--- config.mk ---
export PLATFORM = asap7
export DESIGN_NAME = delay_line_fil
export DESIGN_NICKNAME = d
export VERILOG_FILES = /design/src/rtl/fil_pkg.sv /design/src/rtl/reg_en_cell.sv /design/src/rtl/delay_line_fil.sv
export SDC_FILE = /design/constraint.sdc
export NUM_CORES = 1
export LEC_CHECK = 0
export BUFFER_PORTS_ARGS = -buffer_cell BUFx2_ASAP7_75t_R
export CAP_MARGIN = 10
export CORE_MARGIN = 1.5
export CORE_UTILIZATION = 43
export CORNER = BC
export DETAILED_ROUTE_END_ITERATION = 10
export PLACE_DENSITY = 0.79
export SYNTH_ARGS = -nofsm -noshare
export SYNTH_HDL_FRONTEND = slang
export SYNTH_SLANG_ARGS = --single-unit
--- constraint.sdc ---
# times in ps, capacitances in fF
create_clock -name clk -period 150 [get_ports clk]
set_input_delay 15 -clock clk [delete_from_list [all_inputs] [get_ports clk]]
set_output_delay 15 -clock clk [all_outputs]
set_load 3 [all_outputs]
--- src/rtl/fil_pkg.sv ---
// Shared definitions for the filter datapath: default widths and tap addressing.
package fil_pkg;

  localparam int unsigned LARGO_DEF = 24;
  localparam int unsigned PROF_DEF  = 8;

  // Bit offset of tap k inside the flattened tap vector.
  function automatic int unsigned tap_off(input int unsigned k, input int unsigned largo);
    return k * largo;
  endfunction

endpackage

--- src/rtl/reg_en_cell.sv ---
// One delay-line stage: LARGO-bit register with synchronous reset, flush and enable.
module reg_en_cell
  import fil_pkg::*;
#(
  parameter int unsigned LARGO = LARGO_DEF
) (
  input  logic             clk,
  input  logic             reset,
  input  logic             clr,
  input  logic             en,
  input  logic [LARGO-1:0] d,
  output logic [LARGO-1:0] q
);

  // Stage register; reset and clr both win over en.
  always_ff @(posedge clk) begin
    if (reset || clr) begin
      q <= '0;
    end else if (en) begin
      q <= d;
    end
  end

endmodule

--- src/rtl/delay_line_fil.sv ---
// Tapped delay line with fill counter, full flag and a registered "window valid" strobe.
module delay_line_fil
  import fil_pkg::*;
#(
  parameter  int unsigned LARGO = LARGO_DEF,
  parameter  int unsigned PROF  = PROF_DEF,
  localparam int unsigned CW    = $clog2(PROF + 1)
) (
  input  logic                  clk,
  input  logic                  reset,
  input  logic                  en,
  input  logic                  clr,
  input  logic [LARGO-1:0]      entrada,
  output logic [LARGO*PROF-1:0] taps,
  output logic [LARGO-1:0]      salida,
  output logic [CW-1:0]         cuenta,
  output logic                  lleno,
  output logic                  dato_listo
);

  logic [LARGO-1:0] stage [PROF];
  logic [CW-1:0]    cuenta_q, cuenta_d;
  logic             listo_q, listo_d;

  for (genvar k = 0; k < PROF; k++) begin : g_stage
    logic [LARGO-1:0] d_in;
    if (k == 0) begin : g_head
      assign d_in = entrada;
    end else begin : g_chain
      assign d_in = stage[k-1];
    end

    reg_en_cell #(
      .LARGO(LARGO)
    ) u_cell (
      .clk  (clk),
      .reset(reset),
      .clr  (clr),
      .en   (en),
      .d    (d_in),
      .q    (stage[k])
    );

    assign taps[tap_off(k, LARGO) +: LARGO] = stage[k];
  end

  assign salida     = stage[PROF-1];
  assign cuenta     = cuenta_q;
  assign lleno      = (cuenta_q == CW'(PROF));
  assign dato_listo = listo_q;

  // Next-state for the fill counter and strobe; reset is applied in the register.
  always_comb begin
    cuenta_d = cuenta_q;
    listo_d  = 1'b0;
    if (clr) begin
      cuenta_d = '0;
    end else if (en) begin
      if (cuenta_q != CW'(PROF)) begin
        cuenta_d = cuenta_q + CW'(1);
      end
      // Strobe follows every shift that leaves the line full.
      listo_d = (cuenta_d == CW'(PROF));
    end
  end

  // Counter and strobe registers.
  always_ff @(posedge clk) begin
    if (reset) begin
      cuenta_q <= '0;
      listo_q  <= 1'b0;
    end else begin
      cuenta_q <= cuenta_d;
      listo_q  <= listo_d;
    end
  end

endmodule

; ---- Yosys cells after proc, flatten, opt, wreduce, memory -nomap -nowiden
; Cells that the tools add are included.
[word_totals]
register_bits = 197
input_bits = 28
word_cells = 21
[op_classes]
add_sub_neg = 1
n_eq_ne = 3
n_mux = 3
bitwise = 1
n_reduce_logical = 3
[op_table]
columns = operator, count
row1 = two-way mux 4 bit, 3
row2 = "== test 4 bit, second input constant", 2
row3 = "adder 4 x 1 -> 4 bit, second input constant", 1
row4 = "inequality test 4 bit, second input constant", 1
row5 = OR reduction 3 bit, 1
row6 = OR reduction 2 bit, 1
row7 = logical OR 1 bit, 1
row8 = inverter 1 bit, 1

; ---- Logic depth before layout (Yosys ltp)
; Gate-level depths: netlist (run 1).
[logic_depth]
depth_word = 5
ltp_mapped = 5
mapped_depth_nobuf = 3

; ---- By module
; Synthesis (run 1) repeated with hierarchy kept, for this count alone.
[unflattened]
cells_unflattened = 1078
area_unflattened_um2 = 131.468
[by_module_without_submodules]
columns = mod, instances, cells_per_inst, area_each_um2, seq_area_each_um2
row1 = reg_en_cell, 8, 128, 15.761, 6.998
row2 = delay_line_fil, 1, 54, 5.380, 1.458

; ---- Worst setup path before layout (run 1)
; OpenSTA, ideal clock, no wires.
[synth_timing]
path_kind = register to register
start = register cuenta_q[3], in the netlist cuenta[3]
end = register listo_q, in the netlist dato_listo
setup_ps = 15.2
arrival_ps = 115.8
required_time_ps = 134.8
slack_ps = 19.0
stages_incl_launch_ff = 4
n_path_buf = 0
synth_period_minus_slack_ps = 131.0
cell_sequence = DFFHQNx1 > INVx1 > AND4x1 > OA211x2
[synth_via]
elab_chain_cells = 5
elab_cells_between_ends = 6
[synth_lines]
columns = element, line_no
row1 = from (decl), delay_line_fil.sv:22  ; logic [CW-1:0] cuenta_q, cuenta_d;
row2 = from (signal assigned), delay_line_fil.sv:73  ; cuenta_q <= cuenta_d;
row3 = adder 4 x 1 -> 4 bit / inequality test 4 bit (equally long branches), "delay_line_fil.sv:60, delay_line_fil.sv:59"
row4 = two-way mux 4 bit (*), delay_line_fil.sv:59  ; if (cuenta_q != CW'(PROF)) begin
row5 = two-way mux 4 bit (*), delay_line_fil.sv:58  ; end else if (en) begin
row6 = two-way mux 4 bit (*), delay_line_fil.sv:56  ; if (clr) begin
row7 = == test 4 bit (*), delay_line_fil.sv:63  ; listo_d = (cuenta_d == CW'(PROF));
row8 = to (signal assigned), delay_line_fil.sv:74  ; listo_q <= listo_d;
row9 = to (decl), delay_line_fil.sv:23  ; logic listo_q, listo_d;
; Every way passes the cells marked *; elsewhere a longest branch is shown, timed or not. The select of a mux whose other input is x is not followed.
; A chain may end at the register's enable or synchronous reset.

; ---- Final worst setup path (run 1)
[layout_timing]
start = register cuenta_q[3], in the netlist cuenta[3]
end = output lleno
[layout_via]
elab_chain_cells = 1
[layout_lines]
columns = element, line_no
row1 = == test 4 bit, delay_line_fil.sv:49  ; assign lleno = (cuenta_q == CW'(PROF));
row2 = to (decl), delay_line_fil.sv:17  ; output logic lleno,
; Every way passes these cells.

==> summary.txt, run 1 <==
Worst setup path
  • Crit-path cells: INVx2 -> AND4x1 -> BUFx3
  • Worst r2r src: cuenta[1]
  • CP peak stage delay: 41 ps
  • Critical Path Start Type: flop
  • Reg2Reg Depth: 6
  • CP Capture Type: primary output
  • Crit Path Max Fanout: 2
  • Slowest-stage cell, CP: DFFHQNx1
  • RR Endpoint: dato_listo
  • CP Class: reg -> out
  • Internal reg-to-reg setup slack: between 4 and 5 ps
  • CP Data Arrival Time: around 150 ps
  • Req. time, crit path: roughly 140 ps

STA
  • Hold WS: between 3 and 4 ps
  • Slew margin rel.: 77.9%
  • Final setup fails: 9
  • Final TNS setup: -45.4 ps
  • RSZ-0062 raised after global routing: yes
  • Final Max Tran Viols: 0
  • Final Hold Viols: 0
  • Fmax: about 6000 MHz
  • Max Clock Skew: around 5.3 ps
  • Worst Tran Pin Value: a little over 70 ps
  • Tmin final: around 170 ps
  • PnR worst setup slack: -18.7 ps
  • Crit share post-route: 112%

Logic synthesis
  • Compound-cell area share of the yosys netlist: about a fifth
  • Post-synth top cells: DFFHQNx1, INVx1, NAND2x1, OA211x2, BUFx2
  • Largest cells by area after synthesis: DFFHQNx1, OA211x2, NAND2x1, INVx1, BUFx2
  • Top_reg_cell synth: DFFHQNx1
  • Simple-gate area share of the yosys netlist: between 10% and 20%
  • Post-synthesis xor/xnor area fraction: 0%
  • Async S/R FF share, synth: 0%
  • Synth area leader: DFFHQNx1
  • Post-synthesis cell count: 889
  • Syn avg cell area: 0.129 µm²
  • Syn_nets: ~920
  • Synth warn: 1
  • Syn Std Cell Area: between 100 and 150 µm²
  • Sequential cell area fraction in the yosys report: approximately 50%
  • Adder-Cell Fraction of Synth Area: 0%
  • Cell variety after synth: 18
  • Largest family of logic cells by synthesized area: compound AO/OA/AOI/OAI gates
  • Area fraction of the dominant cell type after synthesis: between 50 and 60%
  • Yosys reg bits: 197

Floorplan
  • IO Pins: 250
  • Total Die Area: roughly 370 µm²
  • Std-Cell Rows: 60
  • Core area: ~260 µm²
  • Die width: 19.3 µm
  • Initial Utilization: 43.4%
  • Die Span Y: ~19 µm

Final layout
  • Post-layout util: 65.0%
  • ANT cells: 0
  • Design area: 172 µm²
  • Non-filler instance count after layout: 1563
  • Fin nets: about 1500
  • Layout cell share with drive strength beyond 1: 59.7%
  • Layout area overhead: 49.8%
  • Layout fillers: 1163
  • Area of the multi-input gates: 41.1 µm²
  • Sequential Area: between 50 and 60 µm²

CTS
  • CTS tree: done
  • Cts bufs inserted: 17
  • Max clock buf depth: 2
  • Worst-path clk slew: roughly 15 ps
  • Root buffer cell: BUFx4
  • H-tree depth: 4
  • CTS sink count: 197
  • Latest clock arrival within the worst-skew pair: about 65 ps

GRT
  • Overflow after GRT: 0
  • Largest net degree at the start of global routing: 71
  • Number of global-route vias before repair: between 8000 and 9000
  • First-pass GRT wire length: around 4300 µm
  • GRT Util Overall: a little under a tenth

Route
  • Detail Route Antenna Nets: 0
  • DRC: 0
  • Drt total wl: around 3000 µm
  • Vias: between 9000 and 10000
  • Pre-antenna DRT Iters: 4
  • Iter 0 DRT Violations: 200
  • DR WL/cell: 1.94 µm
  • Vias per cell: ~6.3

Power
  • Max VDD drop: ~11 mV
  • P_leak: 135 nW
  • PD cells: around 27000 nW/µm²

Place
  • Post-Place Cell Area: 132 µm²
  • Placed insts: 1191
  • Count of input and output buffers: roughly 250
  • DP Wirelength: 2010 µm
  • GP Congestion: around 0.55

Min path
  • Worst hold endpoint: g_stage[6].u_cell.q[19]
  • Hold Crit Depth: 4
  • Hold_sp: clr
  • Hold crit path type: in -> reg

Job
  • Max Cap Violations: 0

Status
  • Failing checks: setup timing
  • Run status: complete, but fails checks
-- per-layer routing --
| layer | global-route usage [%] | wire [µm] | vias up |
|---|---|---|---|
| M1 | - | - | 3872 |
| M2 | 18.0 | 1000 | 5163 |
| M3 | 19.5 | 1550 | 632 |
| M4 | 4.03 | 370 | 143 |
| M5 | 2.21 | 113 | 0 |
| M6 | 0 | 0 | 0 |
| M7 | 0 | 0 | - |
-- layout make-up --
| class | count | area share (%) |
|---|---|---|
| multi-input cells | 403 | 23.9 |
| repair buffers | 613 | 31.3 |
| clock inverters | 12 | 1.45 |
| flip-flops and latches | 197 | 33.5 |
| clock buffers | 20 | 2.61 |
| inverters | 198 | 5.19 |
| well taps | 120 | 2.04 |
-- stage by stage --
step,setup slack [ps],power [mW]
after floorplan,19.0,2.56
after global placement,14.8,2.69
after detailed placement,14.4,2.69
after CTS,-20.2,4.51
after global routing,-26.4,4.68
final,-18.7,4.58
-- cell families after synthesis --
| logic type | Yosys count |
|---|---|
| AND/OR/NAND/NOR | 205 |
| flip-flops | 197 |
| AO/OA/AOI/OAI | 198 |
| buffers and inverters | 289 |
-- cells in the final DEF, fill, tap and decap left out, types with 2 or more instances in the layout --
cell and count:
AND3x1 3, DFFHQNx1 194, BUFx24 4, CKINVDCx6p67 3, BUFx10 16, AO21x1 3
NOR2x1 2, NAND2x1 195, BUFx3 472, CKINVDCx5p33 3, OA211x2 194, INVx1 181
DFFHQNx2 3, INVx3 6, INVx2 16, BUFx2 119, BUFx6f 19
-- state kept, by name, summed over array words and instances (netlist names) --
name	cells
cuenta	4
g_stage.u_cell.q	192
dato_listo	1
-- worst max-delay path by stage --
stage                     depth (start not counted)  slack (ps)                       to      start
after global routing                              3         -26                    lleno  cuenta[3]
after detailed placement                          5          14  g_stage[0].u_cell.q[22]         en
after global placement                            5          15  g_stage[0].u_cell.q[21]         en
after floorplan                                   3          19               dato_listo  cuenta[3]
final                                             3         -19                    lleno  cuenta[3]
after CTS                                         3         -20                    lleno  cuenta[3]
-- where the power goes --
group          leakage [nW]  switching (mW)  internal [mW]  total (mW)
combinational          96.9           0.347          0.393       0.741
sequential             32.4          0.0383           2.06        2.10
clock                  5.32           0.827          0.914        1.74
total                   135            1.21           3.37        4.58
-- worst max-delay path, delay by kind of cell, from the launching register on --
family / cells / cell delay (ps)
buf+inv: 2 / 25
flops: 1 / 41
simple gates: 1 / 24
-- repair_timing --
| action | in CTS | in global routing |
|---|---|---|
| hold buffers | 74 | 0 |
| endpoints found under the hold margin | 28 | 0 |
| resized for setup | 48 | 186 |
| setup buffers | 176 | 90 |
| endpoints found under the setup margin | 170 | 205 |
No activity file was read; power rests on OpenSTA's default activity.
==> inputs of run 2 (changes only) <==
PLACE_DENSITY = 0.77   (was 0.79)
==> run 2 against run 1 <==
The flow still finishes with violations (setup timing); sequential power about the same; worst hold slack worse by 0.33 ps; cell count up 0.58%; clock power is 2% higher; cell area about the same; global-route usage down 0.096 points; total power rose by 0.85%; setup slack got worse by 0.95 ps; sequential share of layout area is essentially flat; flip-flop and latch count unchanged; via count is 0.40% higher; fmax is 0.56% lower.
==> summary.txt, run 2 (synthesis gave the netlist of run 1 again) <==
Status
  • Run status: complete, but fails checks (unchanged)
  • Failing checks: setup timing (unchanged)

GRT
  • Overflow after GRT: 0 (unchanged)
  • GRT Util Overall: 8.91% (was 9.01%)
  • Largest net degree at the start of global routing: 64 (was 71)
  • Number of global-route vias before repair: 8513 (was 8657)
  • First-pass GRT wire length: 4260 µm (was 4300 µm)

STA
  • Max Clock Skew: 5.81 ps (was 5.30 ps)
  • Worst Tran Pin Value: 79.5 ps (was 70.6 ps)
  • Crit share post-route: 113% (was 112%)
  • RSZ-0062 raised after global routing: yes (unchanged)
  • Final Hold Viols: 0 (unchanged)
  • PnR worst setup slack: -19.6 ps (was -18.7 ps)
  • Slew margin rel.: 75.1% (was 77.9%)
  • Tmin final: 170 ps (was 169 ps)
  • Hold WS: 3.19 ps (was 3.52 ps)
  • Final setup fails: 9 (unchanged)
  • Fmax: 5900 MHz (was 5930 MHz)
  • Final Max Tran Viols: 0 (unchanged)

Worst setup path
  • Worst Path Buf+Inv: 2 (unchanged)
  • Reg2Reg Depth: 7 (was 6)
  • CP Capture Type: primary output (unchanged)
  • Worst path top cell family by delay: flip-flops (unchanged)
  • Crit-path cells: INVx2 -> AND4x1 -> BUFx3 (unchanged)
  • Slowest-stage cell, CP: DFFHQNx1 (unchanged)
  • CP Class: reg -> out (unchanged)
  • Crit Path Max Fanout: 2 (unchanged)
  • CP peak stage delay: 41 ps (about the same)
  • CP Data Arrival Time: 155 ps (was 154 ps)
  • Req. time, crit path: 135 ps (about the same)
  • Critical Path Start Type: flop (unchanged)
  • RR Endpoint: dato_listo (unchanged)
  • Internal reg-to-reg setup slack: -0.7 ps (was 5 ps)
  • Worst r2r src: cuenta[1] (unchanged)

Floorplan
  • Core area: 264 µm² (unchanged)
  • Initial Utilization: 43.4% (unchanged)
  • IO Pins: 250 (unchanged)
  • Std-Cell Rows: 60 (unchanged)
  • Die width: 19.3 µm (unchanged)
  • Total Die Area: 374 µm² (unchanged)
  • Die Span Y: 19.3 µm (unchanged)

Power
  • Sequential power share: 45.4% (was 45.8%)
  • Sw frac: 25.7% (was 26.5%)
  • PD cells: 26900 nW/µm² (was 26700 nW/µm²)
  • Overall power: 4.62 mW (was 4.58 mW)
  • Internal power: 3.43 mW (was 3.37 mW)
  • Clock share of power: 38.6% (was 38.0%)
  • P_leak: 136 nW (was 135 nW)
  • Net Sw Power: 1.19 mW (was 1.21 mW)
  • Max VDD drop: 11.8 mV (was 11.2 mV)
  • Logic pwr share: 16.0% (was 16.2%)

Route
  • Vias: 9849 (was 9810)
  • Pre-antenna DRT Iters: 4 (unchanged)
  • Iter 0 DRT Violations: 244 (was 200)
  • Drt total wl: 3040 µm (about the same)
  • Detail Route Antenna Nets: 0 (unchanged)
  • Vias per cell: 6.27 (was 6.28)
  • DRC: 0 (unchanged)
  • DR WL/cell: 1.94 µm (about the same)

Final layout
  • Layout area overhead: 49.9% (was 49.8%)
  • Non-filler instance count after layout: 1572 (was 1563)
  • ANT cells: 0 (unchanged)
  • Most common cell after layout, fill and taps aside: BUFx3 (unchanged)
  • Fin nets: 1467 (was 1458)
  • Layout cell share with drive strength beyond 1: 59.8% (was 59.7%)
  • Leading cell types in the layout, fill and taps excluded: BUFx3, NAND2x1, OA211x2, DFFHQNx1, INVx1 (unchanged)
  • Post-layout util: 65.1% (was 65.0%)
  • Design area: 172 µm² (about the same)
  • Most flops, register: g_stage.u_cell.q (unchanged)
  • Max reg flops: 192 (unchanged)
  • Layout fillers: 1169 (was 1163)

CTS
  • Cts bufs inserted: 17 (unchanged)
  • H-tree depth: 4 (unchanged)
  • CTS sink count: 197 (unchanged)
  • Max clock buf depth: 2 (unchanged)
  • Root buffer cell: BUFx4 (unchanged)
  • Latest clock arrival within the worst-skew pair: 66 ps (was 65 ps)
  • Worst-path clk slew: 15 ps (about the same)
  • CTS tree: done (unchanged)

Min path
  • Hold crit path type: in -> reg (unchanged)
  • Hold Crit Depth: 3 (was 4)
  • Worst hold endpoint: g_stage[6].u_cell.q[19] (unchanged)
  • Hold_sp: reset (was clr)

Place
  • DP Wirelength: 1970 µm (was 2010 µm)
  • GP Congestion: 0.534 (was 0.552)
  • Placed insts: 1189 (was 1191)
  • Count of input and output buffers: 249 (unchanged)
  • Post-Place Cell Area: 132 µm² (about the same)

Job
  • Max Cap Violations: 0 (unchanged)
run 2: changes by cell type in the layout (fill, tap and decap cells not counted), moves of 4 or more:
cell   before  now
BUFx3     472  461
BUFx2     119  140
INVx2      16   12
INVx1     181  185
run 2: worst register-to-register path, stage by stage (launching register included):
cell	delay (ps)
DFFHQNx2	44
BUFx3	17
BUFx3	12
BUFx3	13
BUFx6f	14
NOR3x2	10
AND2x2	17
OA211x2	19
run 2: final cells by class:
cell class / count / area, µm² / share of cell area, %
inverters: 198 / 8.88 / 5.17
clock inverters: 9 / 1.53 / 0.891
multi-input cells: 403 / 41.2 / 24.0
repair buffers: 622 / 54.3 / 31.6
flip-flops and latches: 197 / 57.5 / 33.4
well taps: 120 / 3.50 / 2.04
clock buffers: 23 / 4.99 / 2.90
run 2: metal layers:
layer,track usage (%),vias up,wire length (µm)
M1,-,3889,-
M2,17.5,5130,970
M3,19.3,681,1590
M4,4.24,147,366
M5,2.28,2,119
M6,0,0,0
M7,0,-,0
run 2: worst max path at each step:
stage	from	end	cells after the start
final	cuenta[3]	lleno	3
after global routing	cuenta[3]	lleno	3
after CTS	cuenta[3]	lleno	3
after global placement	en	g_stage[0].u_cell.q[2]	5
after floorplan	cuenta[3]	dato_listo	3
after detailed placement	en	g_stage[0].u_cell.q[20]	5
run 2: what timing repair did:
item                                    CTS  global route
hold endpoints to repair                 42             0
pin swaps                                 0             1
endpoints found under the setup margin  160           188
hold buffers                             76             0
setup buffers                           163           112
gates resized for setup                  33           184
run 2: stage by stage:
step                worst slack, ps  setup TNS (ps)
floorplan                      19.0               0
global placement               10.3               0
detailed placement             7.86               0
CTS                           -19.3           -55.9
global route                  -24.8            -373
finish                        -19.6           -62.6
run 2: power by group through the flow:
stage | registers, mW | clock network (mW) | logic, mW
finish | 2.10 | 1.78 | 0.739
floorplan | 2.17 | 0 | 0.393
global route | 2.10 | 1.85 | 0.769
detailed placement | 2.18 | 0 | 0.509
CTS | 2.10 | 1.79 | 0.650
global placement | 2.18 | 0 | 0.505
==> inputs of run 3 (changes only) <==
CORE_MARGIN = 2   (was 1.5)
==> run 3 against run 2 <==
The run still ends with setup timing unresolved; cell area is 0.59% higher; critical path depth stayed put; count of clock-buffer cells in the layout is 4 lower; flip-flop and latch count stayed put; sequential share of layout area is 0.19 points lower; fmax is 1.1% lower; cell count hardly changed; first-iteration DRC count is 9.0% higher; register-to-register slack better by 8 ps; clock power is 4% lower; global-route usage is 0.56 points lower; setup slack worse by 1.9 ps; critical path type unchanged; largest power group unchanged.
==> summary.txt, run 3 (synthesis gave the netlist of run 1 again) <==
Place
  • GP Congestion: 0.548 (was 0.534)
  • Place WS: 13.5 ps (was 7.86 ps)
  • DP Wirelength: 2100 µm (was 1970 µm)
  • Count of input and output buffers: 249 (unchanged)
  • Placed insts: 1192 (was 1189)

Route
  • Vias: 9999 (was 9849)
  • Drt total wl: 3210 µm (was 3040 µm)
  • Detail Route Antenna Nets: 0 (unchanged)
  • Vias per cell: 6.36 (was 6.27)
  • DRC: 0 (unchanged)
  • DR WL/cell: 2.04 µm (was 1.94 µm)
  • Iter 0 DRT Violations: 266 (was 244)
  • Pre-antenna DRT Iters: 4 (unchanged)

Status
  • Run status: complete, but fails checks (unchanged)
  • Failing checks: setup timing (unchanged)

CTS
  • Root buffer cell: BUFx4 (unchanged)
  • CTS tree: done (unchanged)
  • H-tree depth: 4 (unchanged)
  • Max clock buf depth: 2 (unchanged)
  • Latest clock arrival within the worst-skew pair: 65 ps (was 66 ps)
  • Cts bufs inserted: 17 (unchanged)
  • CTS sink count: 197 (unchanged)
  • Worst-path clk slew: 17 ps (was 15 ps)

Worst setup path
  • Crit-path cells: INVx1 -> AND4x1 -> BUFx3 (was INVx2 -> AND4x1 -> BUFx3)
  • Worst Path Buf+Inv: 2 (unchanged)
  • Critical Path Start Type: flop (unchanged)
  • CP Data Arrival Time: 157 ps (was 155 ps)
  • Worst path top cell family by delay: flip-flops (unchanged)
  • CP peak stage delay: 39 ps (was 41 ps)
  • Req. time, crit path: 135 ps (about the same)
  • CP Capture Type: primary output (unchanged)
  • CP Class: reg -> out (unchanged)
  • Crit Path Max Fanout: 2 (unchanged)
  • Slowest-stage cell, CP: DFFHQNx1 (unchanged)

Power
  • Max VDD drop: 10.7 mV (was 11.8 mV)
  • PD cells: 26400 nW/µm² (was 26900 nW/µm²)
  • P_leak: 137 nW (was 136 nW)

GRT
  • GRT Util Overall: 8.35% (was 8.91%)
  • Number of global-route vias before repair: 8407 (was 8513)
  • Largest net degree at the start of global routing: 64 (unchanged)
  • Overflow after GRT: 0 (unchanged)
  • First-pass GRT wire length: 4430 µm (was 4260 µm)

STA
  • Final setup fails: 10 (was 9)
  • RSZ-0062 raised after global routing: yes (unchanged)
  • Fmax: 5830 MHz (was 5900 MHz)
  • Crit share post-route: 114% (was 113%)
  • Worst Tran Pin Value: 97.8 ps (was 79.5 ps)
  • Final Max Tran Viols: 0 (unchanged)
  • Max Clock Skew: 4.88 ps (was 5.81 ps)
  • PnR worst setup slack: -21.5 ps (was -19.6 ps)
  • Tmin final: 172 ps (was 170 ps)
  • Slew margin rel.: 69.4% (was 75.1%)
  • Final Hold Viols: 0 (unchanged)

Final layout
  • ANT cells: 0 (unchanged)
  • Most common cell after layout, fill and taps aside: BUFx3 (unchanged)
  • Layout cell share with drive strength beyond 1: 60.3% (was 59.8%)
  • Leading cell types in the layout, fill and taps excluded: BUFx3, NAND2x1, OA211x2, DFFHQNx1, INVx1 (unchanged)
  • Most flops, register: g_stage.u_cell.q (unchanged)
  • Non-filler instance count after layout: 1573 (was 1572)
  • Fin nets: 1470 (was 1467)
  • Layout area overhead: 50.8% (was 49.9%)
  • Max reg flops: 192 (unchanged)

Floorplan
  • Core area: 259 µm² (was 264 µm²)
  • Die Span Y: 20.3 µm (was 19.3 µm)
  • Initial Utilization: 44.3% (was 43.4%)
  • Std-Cell Rows: 59 (was 60)
  • Die width: 20.3 µm (was 19.3 µm)
  • IO Pins: 250 (unchanged)
  • Total Die Area: 413 µm² (was 374 µm²)

Min path
  • Hold crit path type: in -> reg (unchanged)

Job
  • Max Cap Violations: 0 (unchanged)
-- run 3: cell types whose count changed in the layout (fill, tap and decap cells not counted), sizes merged --
cell,previous run,this run
BUF,645,644
CKINVDC,3,5
INV,204,206
-- run 3: path summary, 6_finish.rpt --
path / start / to / slack [ps] / cells after the start
setup / recovery: cuenta[3] / lleno / -22 / 3
hold / removal: entrada[10] / g_stage[0].u_cell.q[10] / 4 / 5
setup reg to reg: cuenta[0] / dato_listo / 7 / 6
hold reg to reg: g_stage[7].u_cell.q[1] / g_stage[7].u_cell.q[1] / 54 / 2
-- run 3: layout make-up --
class	count	area (µm²)
Clock buffer	19	4.04
Multi-Input combinational cell	403	41.1
Clock inverter	13	2.55
Tap cell	118	3.44
Inverter	198	8.97
Timing Repair Buffer	625	55.3
Sequential cell	197	57.5
Fill cell	1112	86.0
-- run 3: metal layers --
metal | up-vias | wire length, µm | GRT usage [%] | share of wire (%)
M1 | 3896 | - | - | -
M2 | 5288 | 1030 | 16.5 | 32
M3 | 669 | 1630 | 17.3 | 51
M4 | 146 | 427 | 4.69 | 13
M5 | 0 | 129 | 2.29 | 4.0
M6 | 0 | 0 | 0 | 0
M7 | - | 0 | 0 | 0
-- run 3: what timing repair did --
item                                   in CTS  in global routing
endpoints found under the hold margin      26                  0
hold buffers                               74                  0
resized for setup                          42                201
setup endpoints to repair                 172                207
setup buffers                             172                103
-- run 3: metrics by stage --
step	utilization, %	TNS (ps)	hold WS (ps)	power, mW	cell area (µm²)
after floorplan	-	0	25.7	2.56	115
after global placement	51.3	0	37.1	2.70	133
final	66.8	-57.4	4.35	4.56	173
after global routing	66.8	-538	2.12	4.66	173
after CTS	62.0	-45.4	3.13	4.48	161
after detailed placement	51.3	0	37.3	2.70	133
-- run 3: tightest hold or removal path, delay by kind of cell --
family / cells / cell delay (ps)
buffers and inverters: 4 / 47
AOI/OAI and AO/OA: 1 / 20
-- run 3: report_power, final --
group | internal [mW] | switching (mW)
combinational | 0.404 | 0.353
sequential | 2.06 | 0.0390
clock | 0.844 | 0.864
total | 3.31 | 1.26
